--- src/rtl/sumres_seq_ctrl.sv ---
// Add/sub sequencer: bit-serial add/sub, BCD conversion, 2-digit display mux.
// Ports: clk_in, rst_n, start/op/in_a/in_b in; busy/done/sign0/digit/dis0/dis1 out.
module sumres_seq_ctrl #(
  parameter int REFRESH_DIV = 100,
  parameter int CNT_W       = 7
) (
  input  logic       clk_in,
  input  logic       rst_n,
  input  logic       start,
  input  logic       op,
  input  logic [3:0] in_a,
  input  logic [3:0] in_b,
  output logic       busy,
  output logic       done,
  output logic       sign0,
  output logic [3:0] digit,
  output logic       dis0,
  output logic       dis1
);

  typedef enum logic [1:0] {
    S_IDLE,
    S_ADD,
    S_BCD,
    S_DONE
  } state_t;

  state_t           state;
  logic [3:0]       x;
  logic [3:0]       y;
  logic [2:0]       sum;
  logic             opr;
  logic             neg;
  logic             cy;
  logic [2:0]       cnt;
  logic [12:0]      sh;
  logic [3:0]       tens;
  logic [3:0]       units;
  logic [CNT_W-1:0] rcnt;

  logic        yb;
  logic        s_bit;
  logic        c_nx;
  logic [4:0]  r_nx;
  logic [3:0]  tu;
  logic [3:0]  uu;
  logic [12:0] dab;
  logic        last_bcd;
  logic        wrap;
  logic        dis0_nx;
  logic [3:0]  tens_nx;
  logic [3:0]  units_nx;

  // Full-adder cell on the current LSB of the shifting operands
  always_comb begin
    yb    = y[0] ^ opr;
    s_bit = x[0] ^ yb ^ cy;
    c_nx  = (x[0] & yb) | (x[0] & cy) | (yb & cy);
    // Subtraction carry-out is only the two's-complement artefact
    r_nx  = opr ? {1'b0, s_bit, sum}
                : {c_nx, s_bit, sum};
  end

  // One shift-add-3 step: [12:9] tens, [8:5] units, [4:0] binary
  always_comb begin
    tu  = sh[12:9];
    uu  = sh[8:5];
    if (tu >= 4'd5) tu = tu + 4'd3;
    if (uu >= 4'd5) uu = uu + 4'd3;
    dab = {tu[2:0], uu, sh[4:0], 1'b0};
  end

  always_comb begin
    last_bcd = (state == S_BCD) && (cnt == 3'd4);
    wrap     = (rcnt == CNT_W'(REFRESH_DIV - 1));
    dis0_nx  = wrap ? ~dis0 : dis0;
    tens_nx  = last_bcd ? dab[12:9] : tens;
    units_nx = last_bcd ? dab[8:5] : units;
  end

  always_ff @(posedge clk_in or negedge rst_n) begin
    if (!rst_n) begin
      state <= S_IDLE;
      busy  <= 1'b0;
      done  <= 1'b0;
      sign0 <= 1'b1;
      x     <= '0;
      y     <= '0;
      sum   <= '0;
      opr   <= 1'b0;
      neg   <= 1'b0;
      cy    <= 1'b0;
      cnt   <= '0;
      sh    <= '0;
    end else begin
      unique case (state)
        S_IDLE: begin
          done <= 1'b0;
          if (start) begin
            if (op && (in_a < in_b)) begin
              x   <= in_b;
              y   <= in_a;
              neg <= 1'b1;
            end else begin
              x   <= in_a;
              y   <= in_b;
              neg <= 1'b0;
            end
            opr   <= op;
            cy    <= op;
            cnt   <= '0;
            busy  <= 1'b1;
            state <= S_ADD;
          end
        end
        S_ADD: begin
          sum <= {s_bit, sum[2:1]};
          cy  <= c_nx;
          x   <= {1'b0, x[3:1]};
          y   <= {1'b0, y[3:1]};
          cnt <= cnt + 3'd1;
          if (cnt == 3'd3) begin
            sh    <= {8'd0, r_nx};
            cnt   <= '0;
            state <= S_BCD;
          end
        end
        S_BCD: begin
          sh  <= dab;
          cnt <= cnt + 3'd1;
          if (last_bcd) begin
            cnt   <= '0;
            done  <= 1'b1;
            sign0 <= ~neg;
            state <= S_DONE;
          end
        end
        S_DONE: begin
          done  <= 1'b0;
          busy  <= 1'b0;
          state <= S_IDLE;
        end
        default: state <= S_IDLE;
      endcase
    end
  end

  // Display refresh runs regardless of the sequencer state
  always_ff @(posedge clk_in or negedge rst_n) begin
    if (!rst_n) begin
      tens  <= '0;
      units <= '0;
      rcnt  <= '0;
      dis0  <= 1'b0;
      dis1  <= 1'b1;
      digit <= '0;
    end else begin
      tens  <= tens_nx;
      units <= units_nx;
      rcnt  <= wrap ? '0 : rcnt + 1'b1;
      dis0  <= dis0_nx;
      dis1  <= ~dis0_nx;
      digit <= dis0_nx ? units_nx : tens_nx;
    end
  end

endmodule

--- config.mk ---
export PLATFORM = ihp-sg13g2
export DESIGN_NAME = sumres_seq_ctrl
export DESIGN_NICKNAME = d
export VERILOG_FILES = /design/src/rtl/sumres_seq_ctrl.sv
export SDC_FILE = /design/constraint.sdc
export NUM_CORES = 1
export LEC_CHECK = 0
export ABC_CLOCK_PERIOD_IN_PS = 1000
export BUFFER_PORTS_ARGS = -buffer_cell sg13g2_buf_2
export CORE_MARGIN = 25
export CORE_UTILIZATION = 45
export CTS_CLUSTER_DIAMETER = 100
export DETAILED_ROUTE_END_ITERATION = 10
export HOLD_SLACK_MARGIN = 0.03
export PLACE_DENSITY = 0.69
export SYNTH_ARGS = -nofsm -noshare
export SYNTH_HDL_FRONTEND = slang
export SYNTH_SLANG_ARGS = --single-unit
--- constraint.sdc ---
create_clock -name clk_in -period 1 [get_ports clk_in]
set_input_delay 0.1 -clock clk_in [delete_from_list [all_inputs] [get_ports clk_in]]
set_output_delay 0.1 -clock clk_in [all_outputs]
set_load 0.005 [all_outputs]
--- ihp-sg13g2_excerpts/config.mk ---
# Some lines of ihp-sg13g2/config.mk
# The design's config.mk overrides what is set with ?=.
export DONT_USE_CELLS += \
sg13g2_lgcp_1 \
sg13g2_sighold \
sg13g2_slgcp_1 \
sg13g2_dfrbp_2
export MIN_ROUTING_LAYER    ?= Metal2
export MAX_ROUTING_LAYER    ?= Metal5
--- ihp-sg13g2_excerpts/tech.lef ---
# Some lines of ihp-sg13g2/lef/sg13g2_tech.lef
LAYER Metal1
  TYPE ROUTING ;
  DIRECTION HORIZONTAL ;
  PITCH 0.42 ;
  WIDTH 0.16 ;
END Metal1
LAYER Metal2
  TYPE ROUTING ;
  DIRECTION VERTICAL ;
  PITCH 0.48 ;
  WIDTH 0.20 ;
END Metal2
LAYER Metal3
  TYPE ROUTING ;
  DIRECTION HORIZONTAL ;
  PITCH 0.42 ;
  WIDTH 0.20 ;
END Metal3
LAYER Metal4
  TYPE ROUTING ;
  DIRECTION VERTICAL ;
  PITCH 0.48 ;
  WIDTH 0.20 ;
END Metal4
LAYER Metal5
  TYPE ROUTING ;
  DIRECTION HORIZONTAL ;
  PITCH 0.42 ;
  WIDTH 0.20 ;
END Metal5
# Some lines of ihp-sg13g2/lef/sg13g2_stdcell.lef
SITE CoreSite
  CLASS CORE ;
  SIZE 0.48 BY 3.78 ;
END CoreSite
--- ihp-sg13g2_excerpts/setRC.tcl ---
# Some lines of ihp-sg13g2/setRC.tcl
# kohm/um and pF/um, for estimates until the routed wires are extracted.
set_layer_rc -layer Metal2 -resistance 2.53519E-03 -capacitance 1.69121E-04
set_layer_rc -layer Metal3 -resistance 1.54329E-03 -capacitance 1.82832E-04
set_layer_rc -layer Metal4 -resistance 6.31424E-04 -capacitance 1.66454E-04
set_layer_rc -layer Metal5 -resistance 6.84051E-04 -capacitance 8.57431E-05
set_wire_rc -signal -resistance 2.07259E-03 -capacitance 1.73072E-04
set_wire_rc -clock -resistance 2.48603E-03 -capacitance 1.44812E-04
--- ihp-sg13g2_excerpts/cells.lib ---
/* Parts of the Liberty data used for synthesis and timing (excerpt, values as in the source). It
   holds, for a selection of cell families, the type with the most instances after synthesis of the
   first run. It also covers part of the worst setup path after layout of the first run. Delay
   tables are given for some arcs of that path. The other tables are samples, cut to their first
   index points. Other cells, attributes and tables are omitted. */
/* ihp-sg13g2/lib/sg13g2_stdcell_typ_1p20V_25C.lib */
library (sg13g2_stdcell_typ_1p20V_25C) {
  delay_model : table_lookup;
  capacitive_load_unit (1,pf);
  leakage_power_unit : "1pW";
  time_unit : "1ns";
  voltage_unit : "1V";
  input_threshold_pct_fall : 50;
  input_threshold_pct_rise : 50;
  nom_temperature : 25;
  nom_voltage : 1.2;
  output_threshold_pct_fall : 50;
  output_threshold_pct_rise : 50;
  slew_lower_threshold_pct_fall : 20;
  slew_lower_threshold_pct_rise : 20;
  slew_upper_threshold_pct_fall : 80;
  slew_upper_threshold_pct_rise : 80;
  operating_conditions (sg13g2_stdcell_typ_1p20V_25C) {
    process : 1;
    temperature : 25;
    voltage : 1.2;
  }
  lu_table_template (TIMING_DELAY_7x7ds1) {
    variable_1 : input_net_transition;
    variable_2 : total_output_net_capacitance;
  }
  power_lut_template (passive_POWER_7x1ds1) {
    variable_1 : input_transition_time;
  }
  cell (sg13g2_a21oi_1) {
    area : 9.072;
    cell_leakage_power : 114.477;
    pin (Y) {
      direction : "output";
      function : "!((A1*A2)+B1)";
    }
    pin (A1) {
      direction : "input";
      capacitance : 0.00301392;
    }
    pin (A2) {
      direction : "input";
      capacitance : 0.00304949;
    }
    pin (B1) {
      direction : "input";
      capacitance : 0.00287829;
    }
  }
  cell (sg13g2_buf_2) {
    area : 9.072;
    pin (X) {
      direction : "output";
      function : "A";
      timing () {
        related_pin : "A";
        timing_sense : positive_unate;
        timing_type : combinational;
        cell_rise (TIMING_DELAY_7x7ds1) {
          index_1 ("0.0186, 0.0966, 0.174, 0.3294, 0.6408, 1.263, 2.5074");
          index_2 ("0.001, 0.0468, 0.078, 0.1296, 0.216, 0.36, 0.6");
          values ( \
            "0.0560683, 0.126202, 0.169967, 0.241918, 0.362315, 0.562233, 0.895548", \
            "0.0935084, 0.164723, 0.20844, 0.280341, 0.400506, 0.601202, 0.934418", \
            "0.117733, 0.190429, 0.234213, 0.306203, 0.42641, 0.626761, 0.960431", \
            "0.152792, 0.229717, 0.272788, 0.344359, 0.46425, 0.664215, 0.997503", \
            "0.200937, 0.287749, 0.330368, 0.401223, 0.520785, 0.719891, 1.05289", \
            "0.26609, 0.368462, 0.411913, 0.48229, 0.601108, 0.800279, 1.13212", \
            "0.354724, 0.48041, 0.528316, 0.600564, 0.719995, 0.917843, 1.24889" \
          );
        }
      }
    }
    pin (A) {
      direction : "input";
      capacitance : 0.00261926;
    }
  }
  cell (sg13g2_dfrbpq_1) {
    area : 48.9888;
    cell_leakage_power : 510.516;
    pin (Q) {
      direction : "output";
      function : "IQ";
    }
    pin (CLK) {
      direction : "input";
      capacitance : 0.00276968;
      internal_power () {
        rise_power (passive_POWER_7x1ds1) {
          index_1 ("0.0186, 0.0966, 0.174");
          values ( \
            "0.0110468, 0.0106605, 0.0106869" \
          );
        }
      }
    }
    pin (D) {
      direction : "input";
      capacitance : 0.00141962;
    }
    pin (RESET_B) {
      direction : "input";
      capacitance : 0.00508666;
    }
    ff (IQ,IQN) {
      clear : "RESET_B'";
      clocked_on : "CLK";
      next_state : "D";
    }
  }
  cell (sg13g2_nand2_1) {
    area : 7.2576;
    cell_leakage_power : 81.2456;
    pin (Y) {
      direction : "output";
      function : "!(A*B)";
    }
    pin (A) {
      direction : "input";
      capacitance : 0.00288593;
    }
    pin (B) {
      direction : "input";
      capacitance : 0.00297812;
    }
  }
  cell (sg13g2_nor3_2) {
    area : 16.3296;
    pin (Y) {
      direction : "output";
      function : "!(A+B+C)";
      timing () {
        related_pin : "C";
        timing_sense : negative_unate;
        timing_type : combinational;
        cell_rise (TIMING_DELAY_7x7ds1) {
          index_1 ("0.0186, 0.0966, 0.174, 0.3294, 0.6408, 1.263, 2.5074");
          index_2 ("0.001, 0.0468, 0.078, 0.1296, 0.216, 0.36, 0.6");
          values ( \
            "0.0462979, 0.253526, 0.390759, 0.617562, 0.997037, 1.62928, 2.68308", \
            "0.0695274, 0.282839, 0.420789, 0.648393, 1.02916, 1.66096, 2.71514", \
            "0.0837911, 0.313448, 0.451341, 0.678827, 1.05892, 1.69223, 2.74592", \
            "0.103388, 0.372808, 0.514885, 0.74282, 1.1224, 1.75539, 2.80949", \
            "0.131708, 0.469908, 0.631673, 0.872589, 1.25616, 1.88833, 2.94145", \
            "0.171893, 0.606864, 0.806901, 1.08925, 1.50625, 2.1514, 3.20189", \
            "0.229713, 0.794729, 1.05377, 1.40776, 1.91268, 2.63493, 3.73142" \
          );
        }
      }
    }
    pin (A) {
      direction : "input";
      capacitance : 0.00575969;
    }
    pin (B) {
      direction : "input";
      capacitance : 0.0057518;
    }
    pin (C) {
      direction : "input";
      capacitance : 0.00557185;
    }
  }
  cell (sg13g2_o21ai_1) {
    area : 9.072;
    cell_leakage_power : 126.64;
    pin (Y) {
      direction : "output";
      function : "!((A1+A2)*B1)";
    }
    pin (A1) {
      direction : "input";
      capacitance : 0.00337155;
    }
    pin (A2) {
      direction : "input";
      capacitance : 0.0033406;
    }
    pin (B1) {
      direction : "input";
      capacitance : 0.00320963;
    }
  }
}
# The excerpt's cells in the synthesized netlist of the first run
synth_cell_usage:
  columns: ["cell", "count", "area_um2"]
  rows:
  - ["dfrbpq_1", 56, 2743.4]
  - ["o21ai_1", 41, 372.0]
  - ["a21oi_1", 27, 244.9]
  - ["nand2_1", 26, 188.7]
  - ["nor3_2", 2, 32.7]
  - ["buf_2", 2, 18.1]
  - ["other types (25)", 173, 1779.7]
  - ["all cells", 327, 5379.5]

# Slew, load and delay along the final worst setup path of the first run
# Extracted parasitics: loads include the wires, and delays are computed at the effective capacitance, not at the whole load.
layout_path_start:
  path_type: "reg-to-reg"
  launch_clock_arrival_ns: 0.2319
layout_path_arcs:
  columns: ["cell", "arc", "edge_in_out", "input_wire_delay_ns", "input_transition_ns", "fanout", "load_pF", "arc_delay_ns"]
  rows:
  - ["dfrbpq_2", "CLK -> Q", "rise -> fall", 0.0000, 0.0473, 2, 0.0092, 0.1918]
  - ["nor2_2", "A -> Y", "fall -> rise", 0.0000, 0.0281, 2, 0.0076, 0.0622]
  - ["nand4_1", "A -> Y", "rise -> fall", 0.0001, 0.0503, 2, 0.0087, 0.1305]
  - ["nor3_2", "C -> Y", "fall -> rise", 0.0000, 0.1344, 1, 0.0063, 0.1022]
  - ["xnor2_1", "B -> Y", "rise -> rise", 0.0001, 0.0914, 1, 0.0044, 0.1086]
  - ["buf_2", "A -> X", "rise -> rise", 0.0000, 0.0758, 5, 0.0298, 0.1279]
  - ["mux2_1", "S -> X", "rise -> fall", 0.0005, 0.0709, 1, 0.0040, 0.1698]
layout_path_end:
  arrival_ns: 1.1257
  t_required_ns: 1.1209
  slack_ns: -0.0048

==> results.tsv, run 1 <==
stage	metric	value	unit
layout	n_diodes	0	
setup_path	Worst EP arrival	1.13	ns
yosys	Yosys reg bits	56	
place	DP Area	0.00598	mm2
sta	Rel. slew slack	90.4	%
layout	area grow syn2layout	16.8	%
yosys	register area share after synthesis	51.0	%
hold_path	hold path startpoint	in_a[3]	
setup_path	R2R depth	6	
hold_path	worst hold path class	input port to register	
layout	Finished Cell Area	0.00629	mm2
layout	NumNets Final	425	
detailed_routing	WL/cell	21.4	um
clock_network	clock root buffer	buf_4	
setup_path	WP data required	1.12	ns
layout	most frequent cells in the layout	dfrbpq_1, buf_1, o21ai_1	
sta	final setup vio count	2	
floorplan	starting density of the core	46.9	%
place	HPWL Detailed	6640	um
grt	gr ovfl total	0	
job	Max-Cap Viols	0	
floorplan	Die Area	0.0254	mm2
clock_network	insertion delay to the later sink of the worst-skew pair	0.24	ns
place	Placed Cells	395	
run_status	violated checks	negative setup slack	
detailed_routing	vias per cell	5.94	
place	number of I/O port buffers	20	
yosys	Avg Cell Area, Syn	16.5	um2
place	GP Congestion	0.492	
setup_path	critical path class	register to register	
yosys	Netlist Area Pre-Place	0.00538	mm2
clock_network	CTS Buf Count	9	
sta	RSZ-0062 raised after global routing	yes	
yosys	Most used DFF post-synth	dfrbpq_1	
sta	max-fanout violation count	0	
sta	clk_skew	0.00553	ns
detailed_routing	Routed WL	8940	um
pwr	static leakage	358	nW
hold_path	Hold Crit Endpoint	x[3]	
detailed_routing	Vias	2476	
pwr	Pwr per Cell Area	1160	mW/mm2
clock_network	Reg clk slew, reported paths	0.05	ns
detailed_routing	ANT nets after route	0	
setup_path	critical path peak fanout	5	
clock_network	clk buf depth	2	
clock_network	CTS Hold Buffers Added	0	
grt	initial antenna violation count	0	
setup_path	reg2reg setup slack	-0.005	ns
detailed_routing	first-pass iteration count of the detailed router	4	
grt	global-route wire length before repair	14800	um
detailed_routing	DRT iter0 DRCs	144	
layout	most common cell after layout, fill and taps aside	dfrbpq_1	
yosys	Post-Syn Instances	327	
floorplan	cell row count	28	
sta	Min Clock Period, post-route	1.00	ns
setup_path	FF-to-FF End	digit[3]	
layout	Final Core Density	54.7	%
sta	final hold viol count	0	
setup_path	crit start category	register	
yosys	Syn Nets	339	
hold_path	hold path depth	3	
floorplan	num tapcells	0	
clock_network	clock sinks	56	
clock_network	TritonCTS clock tree	done	
sta	Slew Limit Fails	0	
floorplan	Ports	21	
floorplan	core box area	0.0115	mm2
yosys	synth unique cells	31	
pwr	VDD IR max	15.7	mV
grt	GRT Util Overall	4.84	%
setup_path	Worst setup EP type	register	
grt	largest net degree at the start of global routing	9	
sta	Max Clk Rate	995	MHz
sta	Worst-Margin Slew	0.240	ns
detailed_routing	drt drc	0	
floorplan	Die H	159	um
yosys	Ys Warns	1	
run_status	run status	finished, violations left	
sta	final worst-path cycle share	100	%
clock_network	H-tree levels	3	
sta	final hold slack	0.0783	ns
grt	vias in the first global route	2501	
setup_path	FF-to-FF Start	rcnt[3]	
floorplan	Die X	159	um
layout	share of layout cells above drive strength 1	19.2	%
pwr	total power	0.00730	W
sta	worst setup margin	-0.00478	ns
layout	# fillers	634	
layout	Non-Filler Instances	417	
[metal layers]
metal   vias up  track usage (%)  routed length, um
Metal1     1354                -                  -
Metal4        0                0                184
Metal5        -                0                  0
Metal3       38             7.76               3870
Metal2     1084             12.1               4890
[what timing repair did]
| item | 4_1_cts | 5_1_grt |
|---|---|---|
| gates resized for setup | 3 | 16 |
| pin swaps | 1 | 0 |
| setup buffers | 3 | 4 |
| endpoints found under the setup margin | 7 | 22 |
[power by group]
| group | internal, W | switching (W) |
|---|---|---|
| Clock | 0.000399 | 0.000471 |
| Sequential | 0.00393 | 0.000311 |
| Combinational | 0.00108 | 0.00111 |
[worst max-delay path, cell delays in order, from the launching register on]
cell      delay [ns]
dfrbpq_2        0.19
nor2_2          0.06
nand4_1         0.13
nor3_2          0.10
xnor2_1         0.11
buf_2           0.13
mux2_1          0.17
[state kept, by name (all words and copies together) (netlist names)]
register	count
state	2
opr	1
cy	1
busy	1
y	4
x	4
dis0	1
cnt	3
sign0	1
tens	4
sh	13
digit	4
rcnt	7
units	4
sum	3
dis1	1
neg	1
done	1
[synthesized netlist by cell type, types with 3 or more instances]
master,number,area (um2)
a21o_1,7,88.9
a21oi_1,27,245
a21oi_2,3,43.5
a221oi_1,4,58.1
a22oi_1,6,65.1
and2_1,4,36.3
buf_1,8,58.1
dfrbpq_1,56,2740
inv_1,24,131
mux2_1,14,254
nand2_1,26,189
nand2b_1,19,172
nand3_1,9,81.6
nand3b_1,3,38.1
nor2_1,23,167
nor2b_1,12,109
nor3_1,10,90.7
nor4_1,7,76.2
o21ai_1,41,372
xnor2_1,7,102
[worst max-delay path by stage]
stage / from / to / slack [ns] / depth (start not counted)
6_report: rcnt[3] / digit[3] / -0.005 / 6
5_1_grt: rcnt[3] / digit[3] / -0.1 / 6
4_1_cts: rcnt[3] / digit[3] / -0.006 / 6
3_5_place_dp: rcnt[3] / digit[3] / -0.08 / 5
3_3_place_gp: rcnt[3] / digit[3] / -0.05 / 5
2_1_floorplan: state[0] / digit[2] / -0.08 / 6
[layout make-up]
cell class	count	area, um2	area share, %
inverter	24	136	2.17
clock buffer	15	174	2.77
multi-input combinational	235	2440	38.9
sequential	56	2750	43.8
timing repair buffer	87	782	12.4
[metrics by stage]
step	setup WS (ns)	setup TNS [ns]
after global placement	-0.0511	-0.203
final	-0.00478	-0.00596
after global routing	-0.100	-0.527
after detailed placement	-0.0823	-0.311
after CTS	-0.00630	-0.00636
after floorplan	-0.0778	-0.153
[kinds of logic after synthesis]
family                    count (synthesis)  synth area share [%]
AOI/OAI and AO/OA                        88                  16.2
DFF                                      56                  51.0
and+or+nand+nor                         124                  20.8
buffers and inverters                    36                  4.72
muxes                                    15                  5.09
xor gates and xnor gates                  8                  2.16
(Power assumes the default switching activity.)
==> inputs of run 2 (changes only) <==
- CTS_BUF_LIST: not set -> sg13g2_buf_2
==> results.tsv, run 2 (synthesis gave the netlist of run 1 again) <==
stage	metric	value	unit	change
clock_network	clock root buffer	buf_2		
setup_path	WP data required	1.16	ns	+0.04 ns
setup_path	Worst setup EP type	register		
sta	RSZ-0062 raised after global routing	yes		
sta	Worst-Margin Slew	0.242	ns	+0.00148 ns
clock_network	Reg clk slew, reported paths	0.10	ns	+0.05 ns
sta	Final TNS setup	-0.0445	ns	-0.0386 ns
sta	Rel. slew slack	90.4	%	about the same
floorplan	core box area	0.0115	mm2	unchanged
layout	Largest register FFs	13		unchanged
grt	initial antenna violation count	0		unchanged
layout	Finished Cell Area	0.00634	mm2	+0.81%
sta	final hold viol count	0		unchanged
layout	share of layout cells above drive strength 1	21.7	%	+2.6 points
sta	Max Clk Rate	985	MHz	-1.0%
place	DP Area	0.00598	mm2	unchanged
layout	Non-Filler Instances	423		+1.4%
detailed_routing	drt drc	0		unchanged
floorplan	Ports	21		unchanged
clock_network	insertion delay to the later sink of the worst-skew pair	0.28	ns	+0.04 ns
clock_network	CTS Buf Count	9		unchanged
layout	NumNets Final	431		+1.4%
layout	# fillers	634		unchanged
detailed_routing	ANT nets after route	0		unchanged
detailed_routing	Routed WL	9100	um	+1.8%
hold_path	worst hold path class	input port to register		
floorplan	num tapcells	0		unchanged
clock_network	clk buf depth	2		unchanged
detailed_routing	first-pass iteration count of the detailed router	4		unchanged
setup_path	critical path class	register to register		
detailed_routing	WL/cell	21.5	um	+0.37%
sta	Slew Limit Fails	0		unchanged
grt	GRT Util Overall	4.87	%	+0.023 points
setup_path	Worst EP arrival	1.17	ns	+0.04 ns
floorplan	Die X	159	um	unchanged
sta	clk_skew	0.0178	ns	+0.0123 ns
pwr	Pwr per Cell Area	1150	mW/mm2	-1.1%
sta	max-fanout violation count	0		unchanged
job	Max-Cap Viols	0		unchanged
floorplan	Die H	159	um	unchanged
setup_path	critical path peak fanout	5		unchanged
detailed_routing	vias per cell	5.88		-0.98%
grt	gr ovfl total	0		unchanged
detailed_routing	DRT iter0 DRCs	140		-2.8%
sta	final worst-path cycle share	102	%	+1.1 points
floorplan	starting density of the core	46.9	%	unchanged
detailed_routing	Vias	2487		+0.44%
pwr	VDD IR max	18.7	mV	+19%
layout	register area	0.00275	mm2	+0.13%
pwr	total power	0.00728	W	-0.35%
sta	Min Clock Period, post-route	1.02	ns	+0.0105 ns
clock_network	H-tree levels	3		unchanged
layout	most frequent cells in the layout	buf_2, dfrbpq_1, buf_1		
layout	biggest regs	sh: 13 flops, rcnt: 7 flops		
place	HPWL Detailed	6640	um	unchanged
setup_path	crit start category	register		
place	GP Congestion	0.492		unchanged
floorplan	Die Area	0.0254	mm2	unchanged
layout	Most flops, register	sh		
floorplan	cell row count	28		unchanged
sta	worst setup margin	-0.0153	ns	-0.0105 ns
layout	area of the multi-input gates	0.00243	mm2	-0.67%
run_status	run status	finished, violations left		
grt	largest net degree at the start of global routing	9		unchanged
clock_network	clock sinks	56		unchanged
place	number of I/O port buffers	20		unchanged
run_status	violated checks	negative setup slack		
layout	area grow syn2layout	17.8	%	
grt	global-route wire length before repair	14900	um	+0.39%
pwr	static leakage	356	nW	-0.53%
layout	n_diodes	0		unchanged
place	Placed Cells	395		unchanged
grt	vias in the first global route	2519		+0.72%
sta	final setup vio count	4		+2
layout	most common cell after layout, fill and taps aside	buf_2		
clock_network	TritonCTS clock tree	done		
==> run 2: cell types whose count changed in the layout (fill, tap and decap cells not counted), sizes merged <==
cell and change:
buf +4, dlygate4sd3 +2
==> run 2: where the power goes <==
| part | internal (W) | switching, W |
|---|---|---|
| combinational | 0.00116 | 0.00113 |
| sequential | 0.00391 | 0.000308 |
| clock | 0.000293 | 0.000478 |
==> run 2: worst paths after layout <==
kind | start | to | slack, ns | cells past startpoint
worst max register to register | rcnt[3] | digit[3] | -0.02 | 6
worst max-delay path | rcnt[3] | digit[3] | -0.02 | 6
worst min register to register | rcnt[0] | rcnt[1] | 0.28 | 1
worst min-delay path | in_b[2] | y[2] | 0.06 | 3
max in group asynchronous | rst_n | sign0 | 0.26 | 3
min in group asynchronous | rst_n | y[0] | 0.42 | 2
==> run 2: worst max-delay path: stages, from the launching register on <==
cell      delay (ns)
dfrbpq_2        0.20
nor2_2          0.06
nand4_1         0.13
nor3_2          0.10
xnor2_1         0.11
buf_2           0.13
mux2_1          0.17
==> run 2: area by class of cell <==
cell class	instances	area share [%]
Sequential cell	56	43.5
Multi-Input combinational cell	235	38.3
Clock buffer	15	2.15
Timing Repair Buffer	93	13.9
Inverter	24	2.18
==> run 2: per-stage QoR <==
step	utilization [%]	hold slack, ns	worst slack [ns]
after floorplan	-	0.197	-0.0778
after global routing	55.2	0.0553	-0.127
after detailed placement	52.1	0.257	-0.0823
after global placement	52.1	0.258	-0.0511
final	55.2	0.0619	-0.0153
after CTS	53.8	0.0300	-0.0138
==> run 2: repair_timing <==
item	in CTS	in global routing
setup buffers	6	5
setup endpoints to repair	11	26
hold buffers	0	2
gates cloned	0	0
hold endpoints to repair	0	4
resized for setup	5	21
pin swaps	1	5
==> run 2: metal layers <==
layer   track usage (%)  vias to the layer above  wire length [um]
Metal3             7.67                       29              3860
Metal4                0                        0               175
Metal5                0                        -                 0
Metal1                -                     1365                 -
Metal2             12.3                     1093              5060
==> inputs of run 3 (changes only) <==
- CORE_MARGIN: 25 -> 35
- PLACE_DENSITY: 0.69 -> 0.66
- RECOVER_POWER: not set -> 100
==> results.tsv, run 3 (synthesis gave the netlist of run 1 again) <==
stage	metric	value	unit	change
clock_network	TritonCTS clock tree	done		
sta	max-fanout violation count	0		unchanged
sta	RSZ-0062 raised after global routing	yes		
detailed_routing	DRT iter0 DRCs	90		-36%
setup_path	CP startpoint	rcnt[3]		
sta	final hold viol count	0		unchanged
layout	share of layout cells above drive strength 1	15.4	%	-6.3 points
detailed_routing	drt drc	0		unchanged
layout	n_diodes	0		unchanged
layout	area grow syn2layout	14.8	%	
place	HPWL Detailed	7060	um	+6.2%
floorplan	num tapcells	0		unchanged
setup_path	FF-to-FF End	digit[0]		
sta	Slew Limit Fails	0		unchanged
detailed_routing	WL/cell	22.8	um	+5.9%
layout	Most flops, register	sh		
grt	gr ovfl total	0		unchanged
pwr	Pwr per Cell Area	1160	mW/mm2	+0.75%
sta	Max Clk Rate	985	MHz	about the same
floorplan	Die X	179	um	+13%
floorplan	cell row count	28		unchanged
floorplan	Ports	21		unchanged
grt	largest net degree at the start of global routing	9		unchanged
hold_path	worst hold path class	input port to register		
grt	initial antenna violation count	0		unchanged
grt	global-route wire length before repair	15500	um	+3.8%
clock_network	clock sinks	56		unchanged
detailed_routing	Vias	2579		+3.7%
pwr	VDD IR max	8.13	mV	-56%
sta	Final TNS setup	-0.0295	ns	+0.0151 ns
floorplan	Die H	179	um	+13%
clock_network	clk buf depth	2		unchanged
clock_network	clock root buffer	buf_2		
setup_path	FF-to-FF Start	rcnt[3]		
clock_network	insertion delay to the later sink of the worst-skew pair	0.27	ns	about the same
setup_path	critical path class	register to register		
grt	GRT Util Overall	4.11	%	-0.75 points
sta	Worst-Margin Slew	0.223	ns	-0.0186 ns
sta	clk_skew	0.0156	ns	-0.00219 ns
job	Max-Cap Viols	0		unchanged
clock_network	H-tree levels	3		unchanged
layout	most frequent cells in the layout	buf_1, dfrbpq_1, o21ai_1		
layout	Final Core Density	53.6	%	-1.6 points
floorplan	starting density of the core	46.6	%	-0.21 points
floorplan	Die Area	0.0322	mm2	+27%
layout	Largest register FFs	13		unchanged
sta	Min Clock Period, post-route	1.02	ns	+0.000287 ns
detailed_routing	Routed WL	9460	um	+3.9%
detailed_routing	vias per cell	6.21		+5.7%
sta	worst setup margin	-0.0156	ns	-0.000287 ns
setup_path	critical path peak fanout	5		unchanged
sta	final setup vio count	3		-1
pwr	static leakage	357	nW	+0.30%
detailed_routing	first-pass iteration count of the detailed router	4		unchanged
floorplan	core box area	0.0115	mm2	+0.44%
setup_path	reg2reg setup slack	-0.02	ns	about the same
sta	final worst-path cycle share	102	%	about the same
setup_path	WP data required	1.15	ns	about the same
setup_path	crit start category	register		
layout	NumNets Final	423		-1.9%
clock_network	CTS Buf Count	9		unchanged
setup_path	Setup crit end	digit[0]		
place	GP Congestion	0.498		+1.2%
grt	vias in the first global route	2613		+3.7%
setup_path	Worst setup EP type	register		
clock_network	Reg clk slew, reported paths	0.08	ns	-0.02 ns
layout	biggest regs	sh: 13 flops, rcnt: 7 flops		
run_status	run status	finished, violations left		
run_status	violated checks	negative setup slack		
place	number of I/O port buffers	20		unchanged
setup_path	Worst EP arrival	1.17	ns	about the same
detailed_routing	ANT nets after route	0		unchanged
sta	Rel. slew slack	91.1	%	+0.74 points
layout	most common cell after layout, fill and taps aside	buf_1		
setup_path	R2R depth	6		unchanged
## run 3: changes by cell type in the layout (fill, tap and decap cells not counted), moves of 3 or more
cell and delta:
buf_2 -22, inv_2 -3, buf_1 +17, inv_1 +3, buf_8 -4
## run 3: worst min-delay path by stage
stage | slack [ns] | from | endpoint | cells after the start
floorplan | 0.20 | rst_n | busy | 0
global route | 0.07 | in_b[1] | y[1] | 3
global placement | 0.26 | rcnt[0] | rcnt[1] | 1
CTS | 0.05 | rst_n | y[1] | 1
detailed placement | 0.27 | rcnt[0] | rcnt[1] | 1
finish | 0.08 | in_b[3] | x[3] | 3
## run 3: layout make-up
cell class	instances	area, um2
inverters	24	132
fillers	686	5350
multi-input cells	235	2430
flip-flops and latches	56	2750
repair buffers	85	724
clock buffers	15	136
## run 3: layer usage
| metal | vias to the layer above | GRT usage, % | wire length [um] |
|---|---|---|---|
| Metal5 | - | 0 | 1 |
| Metal4 | 2 | 0 | 138 |
| Metal3 | 51 | 6.85 | 4240 |
| Metal2 | 1179 | 9.90 | 5080 |
| Metal1 | 1347 | - | - |
## run 3: repair_timing
action,in CTS,in global routing
setup buffers,1,4
setup endpoints to repair,15,23
hold endpoints to repair,1,0
hold buffers,1,0
resized for setup,3,16
pin swaps,1,3
## run 3: power breakdown
part / internal (W) / switching, W
sequential: 0.00390 / 0.000308
clock: 0.000293 / 0.000470
combinational: 0.00103 / 0.00115
total: 0.00523 / 0.00193
## run 3: critical path, cell delays in order, from the launching register on
cell and delay, ns:
dfrbpq_2 0.20, nor2_2 0.06, nand4_1 0.13, nor3_2 0.10, xnor2_1 0.11, buf_2 0.13
mux2_1 0.17
## run 3: stage by stage
stage	cells	hold slack [ns]	setup slack, ns	cell area [um2]	power [W]
final	415	0.0834	-0.0156	6180	0.00715
after global routing	415	0.0668	-0.0637	6180	0.00755
after CTS	411	0.0549	-0.0193	6120	0.00709
after detailed placement	394	0.271	-0.0873	5950	0.00634
after global placement	394	0.262	-0.0382	5950	0.00628
after floorplan	327	0.197	-0.0778	5390	0.00569
